File: src/rtl/key_pkg.sv
// Shared types and defaults for the pushbutton debouncer.
package key_pkg;

  typedef enum logic [1:0] {
    IDLE        = 2'd0,
    ARM_PRESS   = 2'd1,
    PRESSED     = 2'd2,
    ARM_RELEASE = 2'd3
  } key_state_t;

  localparam int unsigned DEFAULT_STABLE_CYCLES = 1_000_000;

endpackage

File: src/rtl/key_debouncer_sync2.sv
// Two-flop synchronizer for slow asynchronous inputs (keys, switches).
// RESET_VAL selects the level both stages take during reset.
module sync2 #(
  parameter logic RESET_VAL = 1'b0
) (
  input  logic clk,
  input  logic rst,
  input  logic d,
  output logic q
);

  logic meta_q;
  logic sync_q;

  always_ff @(posedge clk or posedge rst) begin
    if (rst) begin
      meta_q <= RESET_VAL;
      sync_q <= RESET_VAL;
    end else begin
      meta_q <= d;
      sync_q <= meta_q;
    end
  end

  assign q = sync_q;

endmodule

File: src/rtl/key_debouncer.sv
// Debouncer for one active-low key: level, press/release pulses, optional toggle.
// Define KEY_DEBOUNCER_TOGGLE_EN to build the toggle flop; otherwise toggle is tied 0.
module key_debouncer
  import key_pkg::*;
#(
  parameter int unsigned STABLE_CYCLES = DEFAULT_STABLE_CYCLES
) (
  input  logic CLK,
  input  logic reset,
  input  logic KEYb,
  output logic pressed,
  output logic press_pulse,
  output logic release_pulse,
  output logic toggle
);

  localparam int unsigned     CNT_W    = $clog2(STABLE_CYCLES + 1);
  localparam logic [CNT_W-1:0] CNT_LAST = CNT_W'(STABLE_CYCLES - 1);
  localparam logic [CNT_W-1:0] CNT_ONE  = CNT_W'(1);

  logic key_s;

  sync2 #(.RESET_VAL(1'b1)) u_sync_key (
    .clk (CLK),
    .rst (reset),
    .d   (KEYb),
    .q   (key_s)
  );

  key_state_t       state_q, state_d;
  logic [CNT_W-1:0] cnt_q, cnt_d;
  logic             pressed_q, pressed_d;
  logic             press_pulse_q, press_pulse_d;
  logic             release_pulse_q, release_pulse_d;

  // The arming sample counts as 1, so a commit needs STABLE_CYCLES agreeing samples.
  always_comb begin
    state_d         = state_q;
    cnt_d           = cnt_q;
    pressed_d       = pressed_q;
    press_pulse_d   = 1'b0;
    release_pulse_d = 1'b0;
    unique case (state_q)
      IDLE: begin
        if (!key_s) begin
          state_d = ARM_PRESS;
          cnt_d   = CNT_ONE;
        end else begin
          cnt_d = '0;
        end
      end
      ARM_PRESS: begin
        if (key_s) begin
          state_d = IDLE;
          cnt_d   = '0;
        end else if (cnt_q == CNT_LAST) begin
          state_d       = PRESSED;
          pressed_d     = 1'b1;
          press_pulse_d = 1'b1;
          cnt_d         = '0;
        end else begin
          cnt_d = cnt_q + 1'b1;
        end
      end
      PRESSED: begin
        if (key_s) begin
          state_d = ARM_RELEASE;
          cnt_d   = CNT_ONE;
        end else begin
          cnt_d = '0;
        end
      end
      ARM_RELEASE: begin
        if (!key_s) begin
          state_d = PRESSED;
          cnt_d   = '0;
        end else if (cnt_q == CNT_LAST) begin
          state_d         = IDLE;
          pressed_d       = 1'b0;
          release_pulse_d = 1'b1;
          cnt_d           = '0;
        end else begin
          cnt_d = cnt_q + 1'b1;
        end
      end
      default: begin
        state_d = IDLE;
        cnt_d   = '0;
      end
    endcase
  end

  always_ff @(posedge CLK or posedge reset) begin
    if (reset) begin
      state_q         <= IDLE;
      cnt_q           <= '0;
      pressed_q       <= 1'b0;
      press_pulse_q   <= 1'b0;
      release_pulse_q <= 1'b0;
    end else begin
      state_q         <= state_d;
      cnt_q           <= cnt_d;
      pressed_q       <= pressed_d;
      press_pulse_q   <= press_pulse_d;
      release_pulse_q <= release_pulse_d;
    end
  end

  assign pressed       = pressed_q;
  assign press_pulse   = press_pulse_q;
  assign release_pulse = release_pulse_q;

`ifdef KEY_DEBOUNCER_TOGGLE_EN
  logic toggle_q, toggle_d;

  always_comb begin
    toggle_d = press_pulse_d ? ~toggle_q : toggle_q;
  end

  always_ff @(posedge CLK or posedge reset) begin
    if (reset) begin
      toggle_q <= 1'b0;
    end else begin
      toggle_q <= toggle_d;
    end
  end

  assign toggle = toggle_q;
`else
  assign toggle = 1'b0;
`endif

endmodule

File: config.mk
export PLATFORM = asap7
export DESIGN_NAME = key_debouncer
export DESIGN_NICKNAME = d
export VERILOG_FILES = /design/src/rtl/key_pkg.sv /design/src/rtl/key_debouncer_sync2.sv /design/src/rtl/key_debouncer.sv
export SDC_FILE = /design/constraint.sdc
export NUM_CORES = 1
export LEC_CHECK = 0
export ABC_CLOCK_PERIOD_IN_PS = 440
export BUFFER_PORTS_ARGS = -buffer_cell BUFx2_ASAP7_75t_R
export CORE_MARGIN = 1
export CORE_UTILIZATION = 45
export CORNER = BC
export DETAILED_ROUTE_END_ITERATION = 8
export GPL_TIMING_DRIVEN = 0
export SYNTH_ARGS = -nofsm -noshare
export SYNTH_HDL_FRONTEND = slang
export SYNTH_HIERARCHICAL = 1
export SYNTH_MINIMUM_KEEP_SIZE = 0
export SYNTH_SLANG_ARGS = --single-unit
File: constraint.sdc
# times in ps, capacitances in fF
create_clock -name CLK -period 440 [get_ports CLK]
set_input_delay 44 -clock CLK [delete_from_list [all_inputs] [get_ports CLK]]
set_output_delay 44 -clock CLK [all_outputs]
set_load 0.5 [all_outputs]
==> impl_metrics.tcl, run 1 <==
set metrics [dict create \
    run_status "finished clean" \
    drt-wirelength-per-cell_um 1.559 \
    placed_area_um2 24.09 \
    finalCriticalPeriod_ps 223.8 \
    num_io_pins 7 \
    synth_cell_types 32 \
    rsz0062_at_grt "no" \
    vias 1369 \
    design_area_um2 24.54 \
    fmax_mhz 4469 \
    maxCapViolations 0 \
    cts_htree_levels 1 \
    post_drt_via_cell_ratio 6.223 \
    wl_um 343 \
    post-route-period-util_pct 50.86 \
    setup_violations 0 \
    power_density_nw_per_um2 4376 \
    dieArea_um2 78.46 \
    numCtsBuffers 3 \
    synthesis.area_um2 21.17 \
    report.final.slew_viol_count 0 \
    start_kind "flip-flop" \
    start_util_pct 46.09 \
    drt_iter0_markers 35 \
    finClkSkew_ps 3.854 \
    clkTransAtPathRegs_ps 36 \
    grt_pass1_wl_um 547 \
    utilization_pct 53.43 \
    grt-ovfl-total 0 \
    multiInputGateArea_um2 9.404 \
    hold_viol 0 \
    ys_seq_area_share_pct 48.35 \
    place_congestion 0.5210 \
    dr_wl_m3_um 178 \
    ant_nets 0 \
    fin_ws_ps 216.2 \
    rows 25 \
    postSynthCellCount 134 \
    power_leakage_nw 10.69 \
    grt_start_max_net_pins 26 \
    cts_max_path_buffers 2 \
    tns_ps 0 \
    io_buffers 5 \
    cts_tree "built" \
    cp.required_ps 466 \
    drc 0 \
    worst_pin_slew_ps 157.0 \
    post-dp-hpwl_um 237.3 \
    final_nets 174 \
    clk_latency_ps 39 \
    hp-class "in -> async" \
    die_width_um 8.858 \
    m2Wirelength_um 140 \
    grt_pass1_vias 1215 \
    relSlewSlack_pct 50.93 \
    antenna_cells 0 \
    dr.pass1.iters 2 \
    fillers 235 \
    critPathMaxFanout 10 \
    route.m4.wl_um 17 \
    critical_path_class "reg -> reg" \
    syn_area_per_cell_um2 0.1580 \
    root_buffer "BUFx2" \
    cts.sinks 27 \
    drive_gt1_share_pct 27.65 \
    layout.area.seq_um2 10.24 \
    cts_setup_buffers 0 \
    worstPathArrival_ps 250 \
    core_area_um2 45.93 \
    ir_drop_uv 1309 \
    die_y_um 8.858 \
    yosys_warnings 33 \
    grt_use_total_pct 5.488 \
    pre_cts_slack_ps 225.3 \
    area_delta_synth_final_pct 15.91 \
    ys_seq_elements 27 \
    worst_setup_path_end_kind "flip-flop" \
]
-- cell type report --
class / instances / area share, %
buffer: 7 / 2.852
clock inverter: 1 / 0.3565
inverter: 14 / 2.852
clock buffer: 3 / 0.8913
sequential: 27 / 41.71
multi-input combinational: 83 / 38.32
tap: 50 / 5.942
timing repair buffer: 7 / 2.080
tie: 28 / 4.991
-- worst max-delay path, stage by stage, from the launching register on --
cell and delay, ps:
DFFASRHQNx1 62, OR5x1 37, BUFx3 20, OR4x2 35
BUFx6f 18, OAI21x1 10, AND4x2 26
-- synth_stat cells --
master        n  area (um2)
AND2x2        1     0.08748
AND3x1        3      0.2624
AND4x1        4      0.4082
AND4x2        3      0.3499
AND5x1        5      0.5832
AO31x2        1      0.2333
AOI211x1      2      0.3499
AOI21x1       3      0.3499
BUFx2         2      0.1458
BUFx3         3      0.2624
BUFx6f        2      0.2916
DFFASRHQNx1  27       10.24
INVx1        11      0.4811
INVx3         3      0.2187
NAND2x1       6      0.5249
NAND3x1       2      0.3208
NOR2x1       13       1.137
NOR3x1        1      0.1604
OA21x2        3      0.3062
OA31x2        1      0.2187
OAI21x1       6      0.6998
OR2x2         3      0.2624
OR2x4         1      0.1166
OR3x1         4      0.3499
OR3x2         2      0.2041
OR3x4         1      0.1312
OR4x1         4      0.4082
OR4x2         3      0.3499
OR5x1         4      0.4666
TIEHIx1       2     0.08748
TIELOx1       1     0.04374
XNOR2x2       7       1.123
-- stage by stage --
stage / std cells / hold WS [ps] / power (mW)
final: 220 / 10.30 / 0.1074
after global routing: 220 / 8.350 / 0.1109
after CTS: 220 / 9.322 / 0.1083
after detailed placement: 214 / 35.22 / 0.06719
after global placement: 214 / 34.81 / 0.06703
after floorplan: 159 / 25.42 / 0.06561
-- path summary, 6_finish.rpt --
kind	from	end	slack (ps)	depth (start not counted)
setup reg to reg	cnt_q[0]$_DFF_PP0_	cnt_q[15]$_DFF_PP0_	216	6
max in group asynchronous	reset	cnt_q[5]$_DFF_PP0_	357	3
setup / recovery	cnt_q[0]$_DFF_PP0_	cnt_q[15]$_DFF_PP0_	216	6
hold reg to reg	u_sync_key/meta_q$_DFF_PP1_	u_sync_key/q$_DFF_PP1_	36	1
hold / removal	reset	u_sync_key/q$_DFF_PP1_	10	3
min in group CLK	KEYb	u_sync_key/meta_q$_DFF_PP1_	12	2
-- registers in the layout, summed over array words and instances (netlist names) --
signal,count
cnt_q,20
state_q,2
press_pulse,1
pressed,1
release_pulse,1
u_sync_key/meta_q,1
u_sync_key/q,1
-- placed cells by master, fill, tap and decap left out, types with 4 or more instances in the layout --
master	instances
AND5x1	5
OR3x1	4
BUFx2	12
TIEHIx1	27
AND4x1	4
DFFASRHQNx1	27
INVx1	11
OR4x1	4
NOR2x1	13
XNOR2x2	7
OR5x1	4
OAI21x1	6
NAND2x1	6
-- report_power, final --
group / switching [mW] / total (mW) / internal, mW / leakage [nW]
sequential: 0.00143 / 0.0554 / 0.0540 / 2.76
combinational: 0.00727 / 0.0105 / 0.00320 / 7.74
clock: 0.0304 / 0.0415 / 0.0111 / 0.196
total: 0.0391 / 0.107 / 0.0683 / 10.7
-- logic make-up (layout without fill, tap and decap cells) --
group / Yosys count / count (layout) / share of synthesized area, %
simple gates: 60 / 60 / 28.93
compound gates: 16 / 16 / 10.19
buf+inv: 21 / 32 / 6.612
flops: 27 / 27 / 48.35
xor+xnor: 7 / 7 / 5.303
other cells: 3 / 28 / 0.6198
-- routing by layer --
layer	vias up	GRT usage (%)	part of all wire, %
M4	8	1.057	5.0
M6	0	0	0
M3	59	11.27	52
M1	509	-	-
M5	0	1.606	1.5
M2	793	12.67	41
M7	-	0	0
-- what timing repair did --
item / in CTS / in global routing
hold buffers: 2 / 0
hold endpoints to repair: 3 / 0
gates resized for setup: 0 / 0
Note: power is estimated with default switching activity, not from simulation.
==> run 2: changes to the inputs <==
--- a/config.mk
+++ b/config.mk
@@ -5,7 +5,8 @@
 export SDC_FILE = /design/constraint.sdc
 export NUM_CORES = 1
 export LEC_CHECK = 0
-export ABC_CLOCK_PERIOD_IN_PS = 440
+export ABC_AREA = 1
+export ABC_CLOCK_PERIOD_IN_PS = 217
 export BUFFER_PORTS_ARGS = -buffer_cell BUFx2_ASAP7_75t_R
 export CORE_MARGIN = 1
 export CORE_UTILIZATION = 45
==> constraint.sdc (replaced) <==
# times in ps, capacitances in fF
create_clock -name CLK -period 217 [get_ports CLK]
set_input_delay 21.7 -clock CLK [delete_from_list [all_inputs] [get_ports CLK]]
set_output_delay 21.7 -clock CLK [all_outputs]
set_load 0.5 [all_outputs]
==> impl_metrics.tcl, run 2 <==
set metrics [dict create \
    grt_use_total_pct 5.441 \
    drive_gt1_share_pct 19.63 \
    synth_top_area_share_pct 41.81 \
    stdcell_count 273 \
    placed_area_um2 27.51 \
    dieArea_um2 87.89 \
    num_io_pins 7 \
    path_delay_family "simple AND/OR/NAND/NOR gates" \
    rows 27 \
    io_buffers 5 \
    critical_path_class "reg -> reg" \
    worst_path_max_delay_cell "DFFASRHQNx1" \
    dr.pass1.iters 3 \
    clk_latency_ps 37 \
    cts.sinks 27 \
    slowest_delay_ps 62 \
    grt_start_max_net_pins 26 \
    critical_path_depth 6 \
    tns_ps 0 \
    setup_violations 0 \
    worst_pin_slew_ps 156.1 \
    postSynthCellCount 181 \
    worst_setup_path_end_kind "flip-flop" \
    clkTransAtPathRegs_ps 33 \
    ys_seq_elements 27 \
    synthArstFlopShare_pct 100.0 \
    yosysMostFrequentCell "NOR2x1" \
    die_y_um 9.375 \
    run_status "finished clean" \
    synth.area.top_cells "DFFASRHQNx1, NOR2x1, NAND2x1, INVx1, AND3x1" \
    post-route-period-util_pct 91.84 \
    grt_pass1_wl_um 609 \
    largest_reg_flops 20 \
    power_density_nw_per_um2 8308 \
    synth_common_cells "NOR2x1, DFFASRHQNx1, NAND2x1, INVx1, AND3x1" \
    crit_buf_inv 1 \
    yosys_warnings 33 \
    syn_area_per_cell_um2 0.1352 \
    design_area_um2 28.10 \
    post_drt_via_cell_ratio 5.429 \
    grt-ovfl-total 0 \
    place_inst 265 \
    hold_viol 0 \
    wl_um 358 \
    top_regs "cnt_q x20, state_q x2" \
    start_kind "flip-flop" \
    finalCriticalPeriod_ps 199.3 \
    final_nets 223 \
    ant_nets 0 \
    hp-class "in -> async" \
    grt_pass1_vias 1406 \
    rsz0062_at_grt "no" \
    antenna_cells 0 \
    cts_setup_buffers 0 \
    crit_chain "AND2x2, NAND2x1, NOR3x1, AOI21x1, BUFx6f, AND3x2" \
    fillers 329 \
    synth_flop_cell "DFFASRHQNx1" \
    rr_worst_depth 6 \
    mostFrequentLayoutCells "NOR2x1, DFFASRHQNx1, TIEHIx1, NAND2x1, INVx1" \
    final_common_cell "NOR2x1" \
    drc 0 \
    top_register "cnt_q" \
    fmax_mhz 5018 \
    worstPathArrival_ps 227 \
    synthesis.area_um2 24.48 \
    area_delta_synth_final_pct 14.77 \
    ys_seq_area_share_pct 41.81 \
    core_area_um2 53.54 \
    drt_iter0_markers 35 \
    ir_drop_uv 2329 \
    place_congestion 0.5277 \
    power_leakage_nw 12.04 \
    relSlewSlack_pct 51.21 \
    die_width_um 9.375 \
    cts_max_path_buffers 2 \
    drt-wirelength-per-cell_um 1.311 \
    post-dp-hpwl_um 279.2 \
    critPathMaxFanout 10 \
    yosysTopAreaCell "DFFASRHQNx1" \
    finClkSkew_ps 3.386 \
    maxCapViolations 0 \
    start_util_pct 45.72 \
    report.final.slew_viol_count 0 \
    cts_htree_levels 1 \
    numCtsBuffers 3 \
    cts_tree "built" \
    cp.required_ps 245 \
    root_buffer "BUFx2" \
    synth_cell_types 27 \
    vias 1482 \
    holdWs_ps 1.703 \
]
run 2: cell type report:
| cell class | count | area (um2) | area share, % |
|---|---|---|---|
| plain buffers | 3 | 0.3062 | 1.090 |
| clock buffers | 4 | 0.2916 | 1.038 |
| inverters | 31 | 1.487 | 5.293 |
| multi-input cells | 117 | 12.32 | 43.85 |
| flip-flops and latches | 27 | 10.24 | 36.43 |
| well taps | 54 | 1.575 | 5.605 |
| tie cells | 28 | 1.225 | 4.359 |
| repair buffers | 9 | 0.6561 | 2.335 |
run 2: through the flow:
stage,total power [mW],worst slack [ps],util (%)
2_1_floorplan,0.1505,34.80,-
3_3_place_gp,0.1550,22.96,51.39
3_5_place_dp,0.1553,22.70,51.39
4_1_cts,0.2353,19.26,52.48
5_1_grt,0.2424,10.73,52.48
6_report,0.2334,17.70,52.48
run 2: power breakdown:
part | switching (mW) | internal (mW)
sequential | 0.00445 | 0.112
combinational | 0.0263 | 0.0101
clock | 0.0553 | 0.0249
total | 0.0860 | 0.147
run 2: what timing repair did:
item	in CTS	in global routing
resized for setup	0	0
hold endpoints to repair	3	0
hold buffers	4	0
run 2: kinds of logic (layout without fill, tap and decap cells):
group           count (synthesis)  in the layout  synth area share (%)
simple gates                   97             97                 39.96
buf+inv                        34             47                 7.326
flops                          27             27                 41.81
compound gates                 14             14                 6.432
xor+xnor                        6              6                 3.931
other cells                     3             28                0.5360
run 2: layer usage:
layer | GRT usage [%] | up-vias | share of wire [%] | wire length [um]
M7 | 0 | - | 0 | 0
M6 | 0 | 0 | 0 | 0
M5 | 1.717 | 0 | 2.2 | 8
M4 | 1.032 | 9 | 4.2 | 15
M3 | 11.21 | 43 | 51 | 182
M2 | 12.43 | 834 | 42 | 151
M1 | - | 596 | - | -
run 2: worst paths after layout:
path,startpoint,endpoint,slack (ps)
max in group asynchronous,reset,cnt_q[9]$_DFF_PP0_,159
max,cnt_q[10]$_DFF_PP0_,cnt_q[13]$_DFF_PP0_,18
min reg2reg,u_sync_key/meta_q$_DFF_PP1_,u_sync_key/q$_DFF_PP1_,36
max reg2reg,cnt_q[10]$_DFF_PP0_,cnt_q[13]$_DFF_PP0_,18
min,reset,u_sync_key/meta_q$_DFF_PP1_,2
min in group CLK,KEYb,u_sync_key/meta_q$_DFF_PP1_,4
run 2: worst min-delay path: stages:
cell and delay, ps:
BUFx2 10, BUFx2 13, BUFx2 14, INVx3 6
==> run 3: changes to the inputs <==
--- a/config.mk
+++ b/config.mk
@@ -6,9 +6,8 @@
 export NUM_CORES = 1
 export LEC_CHECK = 0
 export ABC_AREA = 1
-export ABC_CLOCK_PERIOD_IN_PS = 217
+export ABC_CLOCK_PERIOD_IN_PS = 240
 export BUFFER_PORTS_ARGS = -buffer_cell BUFx2_ASAP7_75t_R
-export CORE_MARGIN = 1
 export CORE_UTILIZATION = 45
 export CORNER = BC
 export DETAILED_ROUTE_END_ITERATION = 8
==> constraint.sdc (replaced) <==
# times in ps, capacitances in fF
create_clock -name CLK -period 240 [get_ports CLK]
set_input_delay 36 -clock CLK [delete_from_list [all_inputs] [get_ports CLK]]
set_output_delay 36 -clock CLK [all_outputs]
set_load 0.5 [all_outputs]
==> impl_metrics.tcl, run 3 (same netlist as run 2, synthesis figures left out) <==
set metrics [dict create \
    run_status "finished clean" \
    grt_use_total_pct 5.408 \
    top_regs "cnt_q x20, state_q x2" \
    cts_tree "built" \
    rows 27 \
    numCtsBuffers 3 \
    num_io_pins 7 \
    report.final.slew_viol_count 0 \
    ant_nets 0 \
    crit_chain "NOR2x1, NAND2x1, NOR3x1, AOI21x1, BUFx6f, AND3x2" \
    cts.sinks 27 \
    p_comb_share_pct 15.2 \
    slowest_delay_ps 59 \
    post-dp-hpwl_um 279.2 \
    core_area_um2 53.54 \
    final_common_cell "NOR2x1" \
    maxCapViolations 0 \
    grt_pass1_wl_um 606 \
    place_inst 265 \
    finClkSkew_ps 3.940 \
    regToRegSetupSlack_ps 41 \
    wl_um 355 \
    drc 0 \
    power_density_nw_per_um2 7550 \
    tns_ps 0 \
    holdWs_ps 2.919 \
    drt-wirelength-per-cell_um 1.310 \
    critPathMaxFanout 10 \
    vias 1471 \
    cts_resized 0 \
    die_y_um 9.375 \
    mostFrequentLayoutCells "NOR2x1, DFFASRHQNx1, TIEHIx1, NAND2x1, INVx1" \
    clkTransAtPathRegs_ps 34 \
    start_util_pct 45.72 \
    power_leakage_nw 11.95 \
    cts_htree_levels 1 \
    drive_gt1_share_pct 18.89 \
    rsz0062_at_grt "no" \
    p_sw_uw 78.27 \
    place_congestion 0.5277 \
    grt-ovfl-total 0 \
    p_int_uw 132.7 \
    largest_reg_flops 20 \
    worstPathArrival_ps 224 \
    cts_max_path_buffers 2 \
    top_register "cnt_q" \
    setup_violations 0 \
    worst_setup_path_end_kind "flip-flop" \
    final_nets 221 \
    critical_path_class "reg -> reg" \
    die_width_um 9.375 \
    dr.pass1.iters 3 \
    grt_start_max_net_pins 26 \
    root_buffer "BUFx2" \
    power_uw 211.0 \
    sequentialPowerShare_pct 50.1 \
    worst_pin_slew_ps 155.3 \
    grt_pass1_vias 1400 \
    stdcell_count 271 \
    area_delta_synth_final_pct 14.17 \
    drt_iter0_markers 26 \
    dieArea_um2 87.89 \
    relSlewSlack_pct 51.47 \
    rr_endpoint "cnt_q[13]$_DFF_PP0_" \
    switching_share_pct 37.09 \
    fmax_mhz 5033 \
    hp-class "in -> async" \
    start_kind "flip-flop" \
    io_buffers 5 \
    post-route-period-util_pct 82.79 \
    ir_drop_uv 2146 \
    worst_path_max_delay_cell "DFFASRHQNx1" \
    clkPwrFrac_pct 34.7 \
    rr_worst_depth 6 \
    hold_viol 0 \
    post_drt_via_cell_ratio 5.428 \
    r2r-start "cnt_q[17]$_DFF_PP0_" \
    cp.required_ps 265 \
    finalCriticalPeriod_ps 198.7 \
    clk_latency_ps 38 \
    antenna_cells 0 \
]
run 3: worst max-delay path by stage:
stage	start	cells after the start	slack, ps	end
floorplan	cnt_q[4]$_DFF_PP0_	7	58	cnt_q[13]$_DFF_PP0_
global placement	cnt_q[10]$_DFF_PP0_	6	46	cnt_q[13]$_DFF_PP0_
detailed placement	cnt_q[10]$_DFF_PP0_	6	46	cnt_q[13]$_DFF_PP0_
CTS	cnt_q[10]$_DFF_PP0_	6	42	cnt_q[1]$_DFF_PP0_
global route	cnt_q[10]$_DFF_PP0_	6	34	cnt_q[13]$_DFF_PP0_
finish	cnt_q[17]$_DFF_PP0_	6	41	cnt_q[13]$_DFF_PP0_
run 3: what timing repair did:
action,in CTS,in global routing
hold buffers,2,0
endpoints found under the hold margin,3,0
setup buffers,0,0
run 3: final cells by class:
| cell class | count | area (um2) |
|---|---|---|
| Buffer | 3 | 0.3062 |
| Clock buffer | 4 | 0.2916 |
| Fill cell | 327 | 25.59 |
| Inverter | 31 | 1.487 |
| Multi-Input combinational cell | 117 | 12.32 |
| Sequential cell | 27 | 10.24 |
| Tap cell | 54 | 1.575 |
| Tie cell | 28 | 1.225 |
| Timing Repair Buffer | 7 | 0.5103 |
run 3: critical path, delay by kind of cell (launching register included):
| kind | cells | cell delay, ps |
|---|---|---|
| AO/OA/AOI/OAI | 1 | 26 |
| buffers and inverters | 1 | 23 |
| flip-flops | 1 | 59 |
| AND/OR/NAND/NOR | 4 | 75 |
run 3: layer usage:
layer | GRT usage, % | share of wire, % | vias up | routed length (um)
M6 | 0 | 0 | 0 | 0
M2 | 12.43 | 43 | 836 | 153
M5 | 1.717 | 2.3 | 0 | 8
M1 | - | - | 592 | -
M4 | 1.032 | 3.4 | 9 | 12
M3 | 11.07 | 51 | 34 | 181
M7 | 0 | 0 | - | 0
run 3: power groups by stage:
stage               clock [mW]  sequential (mW)  combinational, mW
floorplan                    0            0.109             0.0275
global placement             0            0.109             0.0311
detailed placement           0            0.109             0.0313
CTS                     0.0742            0.106             0.0321
global route            0.0783            0.106             0.0341
finish                  0.0732            0.106             0.0321
run 3: metrics by stage:
step	util (%)	setup WS [ps]	area (um2)
after detailed placement	51.39	45.70	27.51
after global routing	52.21	33.73	27.95
after CTS	52.21	42.26	27.95
after floorplan	-	57.80	25.57
after global placement	51.39	45.96	27.51
final	52.21	41.31	27.95
